$ cat src/rtl/statmch_sum3.sv
// statmch_sum3: start/ready sequencer that adds three consecutive samples of d.
// Optional build macro SUM3_SATURATE_EN selects saturating instead of wrap-around adds.
module statmch_sum3 #(
  parameter int WIDTH = 8
) (
  input  logic             clk,
  input  logic             reset,
  input  logic             start,
  input  logic [WIDTH-1:0] d,
  output logic             ready,
  output logic [WIDTH-1:0] sum
);

  typedef enum logic [2:0] {
    IDLE = 3'd0,
    S1   = 3'd1,
    S2   = 3'd2,
    S3   = 3'd3,
    DONE = 3'd4
  } state_t;

  state_t           state_r;
  logic [WIDTH-1:0] acc_r;

  // Saturation is sticky: once the accumulator is all-ones, adding stays all-ones.
  function automatic logic [WIDTH-1:0] add_f(input logic [WIDTH-1:0] a, input logic [WIDTH-1:0] b);
    logic [WIDTH:0] t;
    t = {1'b0, a} + {1'b0, b};
`ifdef SUM3_SATURATE_EN
    if (t[WIDTH]) begin
      return {WIDTH{1'b1}};
    end else begin
      return t[WIDTH-1:0];
    end
`else
    return t[WIDTH-1:0];
`endif
  endfunction

  // Sequencer: accept start, accumulate three operands, publish the result.
  always_ff @(posedge clk or posedge reset) begin
    if (reset) begin
      state_r <= IDLE;
      acc_r   <= {WIDTH{1'b0}};
      sum     <= {WIDTH{1'b0}};
      ready   <= 1'b0;
    end else begin
      case (state_r)
        IDLE: begin
          ready <= 1'b0;
          if (start) begin
            acc_r   <= {WIDTH{1'b0}};
            state_r <= S1;
          end else begin
            state_r <= IDLE;
          end
        end
        S1: begin
          acc_r   <= d;
          state_r <= S2;
        end
        S2: begin
          acc_r   <= add_f(acc_r, d);
          state_r <= S3;
        end
        S3: begin
          sum     <= add_f(acc_r, d);
          ready   <= 1'b1;
          state_r <= DONE;
        end
        DONE: begin
          if (start) begin
            ready   <= 1'b0;
            acc_r   <= {WIDTH{1'b0}};
            state_r <= S1;
          end else begin
            state_r <= DONE;
          end
        end
        default: begin
          ready   <= 1'b0;
          acc_r   <= {WIDTH{1'b0}};
          state_r <= IDLE;
        end
      endcase
    end
  end

endmodule

$ cat config.mk
export PLATFORM = ihp-sg13g2
export DESIGN_NAME = statmch_sum3
export DESIGN_NICKNAME = d
export VERILOG_FILES = /design/src/rtl/statmch_sum3.sv
export SDC_FILE = /design/constraint.sdc
export NUM_CORES = 1
export LEC_CHECK = 0
export BUFFER_PORTS_ARGS = -buffer_cell sg13g2_buf_2
export CELL_PAD_IN_SITES_DETAIL_PLACEMENT = 0
export CELL_PAD_IN_SITES_GLOBAL_PLACEMENT = 2
export CORE_UTILIZATION = 39
export CTS_CLUSTER_SIZE = 5
export DETAILED_ROUTE_END_ITERATION = 10
export PLACE_DENSITY_LB_ADDON = 0.15
export SLEW_MARGIN = 20
export SYNTH_ARGS = -nofsm -noshare
export SYNTH_HDL_FRONTEND = slang
export SYNTH_SLANG_ARGS = --single-unit
$ cat constraint.sdc
create_clock -name clk -period 3.45 [get_ports clk]
set_input_delay 0.345 -clock clk [delete_from_list [all_inputs] [get_ports clk]]
set_output_delay 0.345 -clock clk [all_outputs]
set_load 0.02 [all_outputs]
==> results of run 1 <==
stage by stage:
stage	power, W	instances	setup WS (ps)	instance area (um^2)	utilization, %
2_1_floorplan	0.0008195	157	2124	2310	-
3_3_place_gp	0.0009353	177	1930	2489	45.42
3_5_place_dp	0.0009409	177	1894	2489	45.42
4_1_cts	0.001050	182	2073	2562	46.74
5_1_grt	0.001118	182	1973	2562	46.74
6_report	0.001042	182	2078	2562	46.74
logic make-up (layout without fill, tap and decap cells):
kind of cell	Yosys count	after routing
buffers and inverters	12	37
XOR/XNOR	12	12
AO/OA/AOI/OAI	49	49
multiplexers	2	2
AND/OR/NAND/NOR	62	62
flip-flops	20	20
flip-flops by register name, indices dropped and copies added, names as in the netlist:
register,flops
ready,1
sum,8
state_r,3
acc_r,8
final cells by class:
class	count	area share, %
multi-input combinational	125	49.01
inverter	7	1.487
sequential	20	38.24
clock buffer	5	2.833
timing repair buffer	25	8.428
cell usage in the layout (no fill, tap or decap), types with 4 or more instances in the layout:
| master | count |
|---|---|
| a22oi_1 | 9 |
| nand3_1 | 7 |
| buf_2 | 19 |
| nor2_1 | 7 |
| nand2_1 | 18 |
| a21o_1 | 5 |
| dfrbpq_1 | 20 |
| xor2_1 | 5 |
| a221oi_1 | 4 |
| a21oi_1 | 10 |
| and2_1 | 6 |
| xnor2_1 | 7 |
| inv_1 | 7 |
| buf_4 | 5 |
| o21ai_1 | 21 |
| buf_1 | 6 |
| nor3_1 | 7 |
layer usage:
metal | vias to the layer above | global-route usage [%] | part of all wire [%] | wire [um]
Metal1 | 624 | - | - | -
Metal3 | 20 | 8.725 | 49 | 2091
Metal2 | 508 | 11.96 | 49 | 2109
Metal5 | - | 0 | 0 | 0
Metal4 | 0 | 0 | 2.3 | 100
path summary, 6_finish.rpt:
| path | slack (ps) | endpoint | cells past startpoint |
|---|---|---|---|
| max | 2080 | acc_r[5] | 6 |
| min | 290 | sum[3] | 2 |
| max reg2reg | 2080 | acc_r[5] | 6 |
| min reg2reg | 290 | sum[3] | 2 |
| max in group asynchronous | 2660 | acc_r[6] | 3 |
| min in group asynchronous | 470 | sum[4] | 2 |
worst max-delay path, cell delays in order, from the launching register on:
cell and delay, ps:
dfrbpq_1 240, nor2_2 90, o21ai_1 120, a221oi_1 350, a21o_1 240, and4_1 190
nor3_2 40
power by group through the flow:
stage	logic, W	clock network, W	registers (W)
after global placement	0.000416	0	0.000519
after CTS	0.000421	0.000111	0.000517
final	0.000417	0.000108	0.000517
after detailed placement	0.000419	0	0.000522
after floorplan	0.000284	0	0.000535
after global routing	0.000470	0.000120	0.000529
==> flow_summary_export.csv, run 1 <==
group,metric,value,unit
outcome,status,"completed",
clocking,clockBufferDepth,2,
floorplanning,core,0.005481,mm^2
sta,slew_headroom,84.67,%
global_routing,antenna_found_initial,0,
sta,worst_slew_pin_slew,384.5,ps
power,clkPwrFrac,10.3,%
clocking,clk_latency,190,ps
floorplanning,die_w,112.0,um
global_routing,overflow,0,
floorplanning,initial_core_util,42.14,%
final_layout,antenna_cells,0,
power,p_int,0.0006850,W
yosys,synth_top_area_share,42.43,%
yosys,ys_seq_area_share,42.43,%
yosys,synth-seq-cells,20,
critical_path,arrival,1450,ps
sta,rsz0062_at_grt,"false",
sta,fin_hold_ws,286.1,ps
clocking,htree_levels,2,
floorplanning,pin_count,20,
routing,ant_nets,0,
floorplanning,std_cell_rows,19,
power,seq_power_share,49.6,%
final_layout,fin_nets,195,
sta,hold_viol,0,
yosys,syn-instance-count,157,
routing,wl_per_cell,23.64,um
placement,dp_hpwl,3.256,mm
yosys,synthXorXnorAreaFrac,7.542,%
routing,viasPerCell,6.330,
placement,portBuffers,19,
yosys,synth_comb_area_leader,"simple AND/OR/NAND/NOR gates",
clocking,path_clk_slew,40,ps
critical_path,startpoint,"acc_r[1]",
clocking,cts_sinks,20,
final_layout,nFillCells,340,
power,cellPowerDensity,406.6,mW/mm^2
power,switching_share,34.23,%
clocking,cts_setup_buffers,0,
yosys,ys_top_cells_by_area,"dfrbpq_1, o21ai_1, nand2_1",
yosys,avgSynthCellArea,14.71,um^2
floorplanning,die_h,112.0,um
yosys,syn_nets,168,
yosys,yosys-mux-area-fraction,1.650,%
yosys,ys_warn_count,1,
floorplanning,die_area,0.01253,mm^2
clocking,cts-hold-fix-buffers,0,
power,comb_power_share,40.0,%
critical_path,crit_path_end_kind,"flop",
yosys,synth_common_cells,"o21ai_1, dfrbpq_1, nand2_1, a21oi_1, a22oi_1",
yosys,synth_top_area_cell,"dfrbpq_1",
power,p_leak,192.5,nW
critical_path,path_max_fanout,7,
final_layout,regArea,979.8,um^2
sta,finClkSkew,2.085,ps
final_layout,syn_to_final_growth,10.92,%
critical_path,cp-start-kind,"flop",
yosys,synth_compound_area_share,21.67,%
sta,max_freq,728.8,MHz
placement,gp_congestion,0.4597,
sta,drv_fanout,0,
flow_run,drv_cap,0,
routing,wl,4.302,mm
yosys,synthMostInstantiatedCell,"o21ai_1",
power,power.switching,0.0003565,W
routing,drc,0,
power,ir_worst_vdd,3.249,mV
final_layout,drive_gt1_share,15.38,%
floorplanning,n_tap_cell,0,
critical_path,r2r_start,"acc_r[1]",
critical_path,path_class,"flop to flop",
global_routing,grt_max_degree,9,
clocking,cts.repair.resized,0,
final_layout,multiInputGateArea,0.001256,mm^2
clocking,cts_made_buffers,5,
routing,initialDrtViolationCount,100,
clocking,clock-root-buffer,"buf_4",
hold_path,holdCritPathClass,"flop to flop",
critical_path,cp_data_required_time,3520,ps
routing,vias,1152,
sta,finalSetupTns,0,ps
global_routing,grt_pass1_vias,1167,
yosys,synth_flop_cell,"dfrbpq_1",
sta,setup_viol,0,
yosys,synth-simple-area-share,23.49,%
global_routing,grt_pass1_wl,7.027,mm
yosys,synthDistinctLibCells,27,
sta,slew_viol_final,0,
yosys,synth_area,0.002310,mm^2
clocking,cts_tree,"built",
routing,first_pass_iters,4,
global_routing,grt_usage,5.081,%
sta,post-route-period-util,39.77,%
sta,layout_min_cycle_time,1372,ps
hold_path,min-delay-start,"sum[3]",
(Power assumes the default switching activity.)
==> inputs of run 2 (changes only) <==
--- a/config.mk
+++ b/config.mk
@@ -5,10 +5,11 @@
 export SDC_FILE = /design/constraint.sdc
 export NUM_CORES = 1
 export LEC_CHECK = 0
+export ABC_AREA = 1
 export BUFFER_PORTS_ARGS = -buffer_cell sg13g2_buf_2
 export CELL_PAD_IN_SITES_DETAIL_PLACEMENT = 0
 export CELL_PAD_IN_SITES_GLOBAL_PLACEMENT = 2
-export CORE_UTILIZATION = 39
+export CORE_UTILIZATION = 32
 export CTS_CLUSTER_SIZE = 5
 export DETAILED_ROUTE_END_ITERATION = 10
 export PLACE_DENSITY_LB_ADDON = 0.15
==> constraint.sdc (replaced) <==
create_clock -name clk -period 1.2 [get_ports clk]
set_input_delay 0.12 -clock clk [delete_from_list [all_inputs] [get_ports clk]]
set_output_delay 0.12 -clock clk [all_outputs]
set_load 0.02 [all_outputs]
==> run 2 against run 1 <==
Compared with the run above: synthesized area shrank 17%; clock skew grew 1.4 ps; via count is 23% lower; register-to-register slack worse by 2000 ps; wire length is 23% lower; critical endpoint is now acc_r[6]; final cell count decreased by 12%; design area decreased by 11%; largest power group unchanged; synthesized cell count fell by 22%.
==> flow_summary_export.csv, run 2 <==
group,metric,value,unit
critical_path,cp_data_required_time,1280,ps
critical_path,worstReg2RegEnd,"acc_r[6]",
floorplanning,n_tap_cell,0,
floorplanning,die_h,112.4,um
yosys,avgSynthCellArea,15.70,um^2
sta,slew_viol_final,0,
clocking,clk_latency,190,ps
yosys,synthMostInstantiatedCell,"nand2_1",
final_layout,utilization,39.25,%
critical_path,slowest_stage,"dfrbpq_1",
final_layout,drive_gt1_share,27.50,%
global_routing,grt_max_degree,9,
critical_path,path_max_fanout,3,
sta,drv_fanout,0,
yosys,synth_common_cells,"nand2_1, dfrbpq_1, nor2_1, a21oi_1, nand2_2",
sta,rsz0062_at_grt,"true",
critical_path,arrival,1220,ps
final_layout,multiInputGateArea,890.9,um^2
floorplanning,die_area,0.01263,mm^2
clocking,cts-hold-fix-buffers,0,
global_routing,grt_usage,4.106,%
global_routing,grt_pass1_wl,5.464,mm
hold_path,hold_depth,3,
placement,gp_congestion,0.4682,
placement,pre_cts_slack,32.29,ps
sta,post-route-period-util,95.69,%
floorplanning,std_cell_rows,20,
critical_path,critPathTopFamily,"simple AND/OR/NAND/NOR gates",
critical_path,reg2reg_depth,13,
sta,hold_viol,0,
global_routing,overflow,0,
final_layout,layout_common_cells,"nand2_1, buf_2, dfrbpq_1",
hold_path,min-delay-start,"start",
final_layout,syn_to_final_growth,18.94,%
yosys,synth_flop_cell,"dfrbpq_1",
yosys,ys_top_cells_by_area,"dfrbpq_1, nand2_1, nor2_1",
critical_path,crit_top_cell,"nand2_2",
clocking,cts_made_buffers,5,
routing,initialDrtViolationCount,29,
clocking,cts_sinks,20,
global_routing,antenna_found_initial,0,
routing,vias,882,
final_layout,final_common_cell,"nand2_1",
final_layout,finish.instance_area,0.002279,mm^2
final_layout,antenna_cells,0,
critical_path,path_cells,"xor2_1 -> nand2_1 -> nand2_2 -> nand2_2 -> nand2_2 -> nand2_2 -> nand2_2 -> nand2_2 -> nand2_2 -> xnor2_1 -> nor2_1 -> a21oi_1 -> nand2_1",
placement,dp_hpwl,2.553,mm
yosys,synth_area,0.001916,mm^2
yosys,syn-instance-count,122,
routing,first_pass_iters,4,
final_layout,regArea,983.4,um^2
hold_path,holdCritPathClass,"input port to flop",
outcome,status,"completed",
critical_path,crit_path_end_kind,"flop",
routing,wl,3.312,mm
critical_path,r2r_slack,50,ps
final_layout,fin_nets,173,
routing,ant_nets,0,
critical_path,max_stage_delay,210,ps
critical_path,r2r_start,"acc_r[2]",
floorplanning,initial_core_util,33.00,%
routing,drc,0,
sta,layout_min_cycle_time,1148,ps
power,p_leak,227.2,nW
critical_path,crit_cells,13,
placement,place_area,0.002181,mm^2
global_routing,grt_pass1_vias,961,
floorplanning,core,0.005806,mm^2
hold_path,min_to,"state_r[0]",
critical_path,cp-start-kind,"flop",
yosys,syn_nets,133,
floorplanning,pin_count,20,
yosys,ys_seq_area_share,51.14,%
placement,portBuffers,19,
floorplanning,die_w,112.4,um
yosys,synth_top_area_share,51.14,%
clocking,htree_levels,2,
yosys,synthDistinctLibCells,19,
power,cellPowerDensity,1208,mW/mm^2
sta,finalSetupTns,0,ps
yosys,ys_warn_count,1,
clocking,clock-root-buffer,"buf_4",
critical_path,path_class,"flop to flop",
critical_path,path_buf_inv,0,
final_layout,nFillCells,391,
clocking,path_clk_slew,40,ps
yosys,synth-seq-cells,20,
yosys,synth_top_area_cell,"dfrbpq_1",
sta,setup_slack,51.68,ps
sta,setup_viol,0,
clocking,cts_tree,"built",
sta,worst_slew_pin_slew,284.5,ps
sta,slew_headroom,88.65,%
flow_run,drv_cap,0,
power,ir_worst_vdd,18.56,mV
final_layout,reg_top3,"acc_r x8, sum x8, state_r x3",
sta,max_freq,870.8,MHz
routing,wl_per_cell,20.70,um
sta,finClkSkew,3.522,ps
routing,viasPerCell,5.513,
clocking,clockBufferDepth,2,
-- run 2: worst max path at each step --
stage,from,end,slack [ps]
6_report,acc_r[2],acc_r[6],50
3_3_place_gp,d[0],acc_r[7],50
4_1_cts,acc_r[0],acc_r[7],30
2_1_floorplan,acc_r[0],acc_r[7],80
3_5_place_dp,d[0],acc_r[7],30
5_1_grt,acc_r[0],acc_r[7],-100
-- run 2: area by class of cell --
type | instances | area share [%]
clock buffer | 5 | 3.185
multi-input combinational | 93 | 39.09
timing repair buffer | 34 | 12.58
sequential | 20 | 43.15
inverter | 8 | 1.990
-- run 2: metal layers --
layer	routed length [um]	global-route usage, %
Metal4	0	0
Metal2	1728	9.865
Metal5	0	0
Metal3	1584	6.906
-- run 2: power by group --
| group | switching, W | total (W) | internal (W) |
|---|---|---|---|
| combinational | 0.000593 | 0.00102 | 0.000424 |
| sequential | 0.000108 | 0.00143 | 0.00132 |
| clock | 0.000150 | 0.000304 | 0.000153 |
| total | 0.000852 | 0.00275 | 0.00190 |
-- run 2: repair_timing --
item	in CTS	in global routing
setup endpoints to repair	0	5
setup buffers	0	2
resized for setup	0	4
-- run 2: kinds of logic after synthesis --
logic type      Yosys count  synth area share, %
simple gates             62                26.99
flops                    20                51.14
compound gates           17                8.332
xor+xnor                 13                9.849
buf+inv                   9                2.746
mux                       1               0.9470
-- run 2: worst min-delay path: cells and delay by family --
family / cells / cell delay (ps)
buffers and inverters: 2 / 90
AOI/OAI and AO/OA: 1 / 50
-- run 2: metrics by stage --
step / hold WS, ps / cells / power [W]
floorplan: 230.3 / 122 / 0.002107
global placement: 290.3 / 153 / 0.002451
detailed placement: 290.6 / 153 / 0.002448
CTS: 99.21 / 158 / 0.002760
global route: 103.1 / 160 / 0.002968
finish: 106.9 / 160 / 0.002752
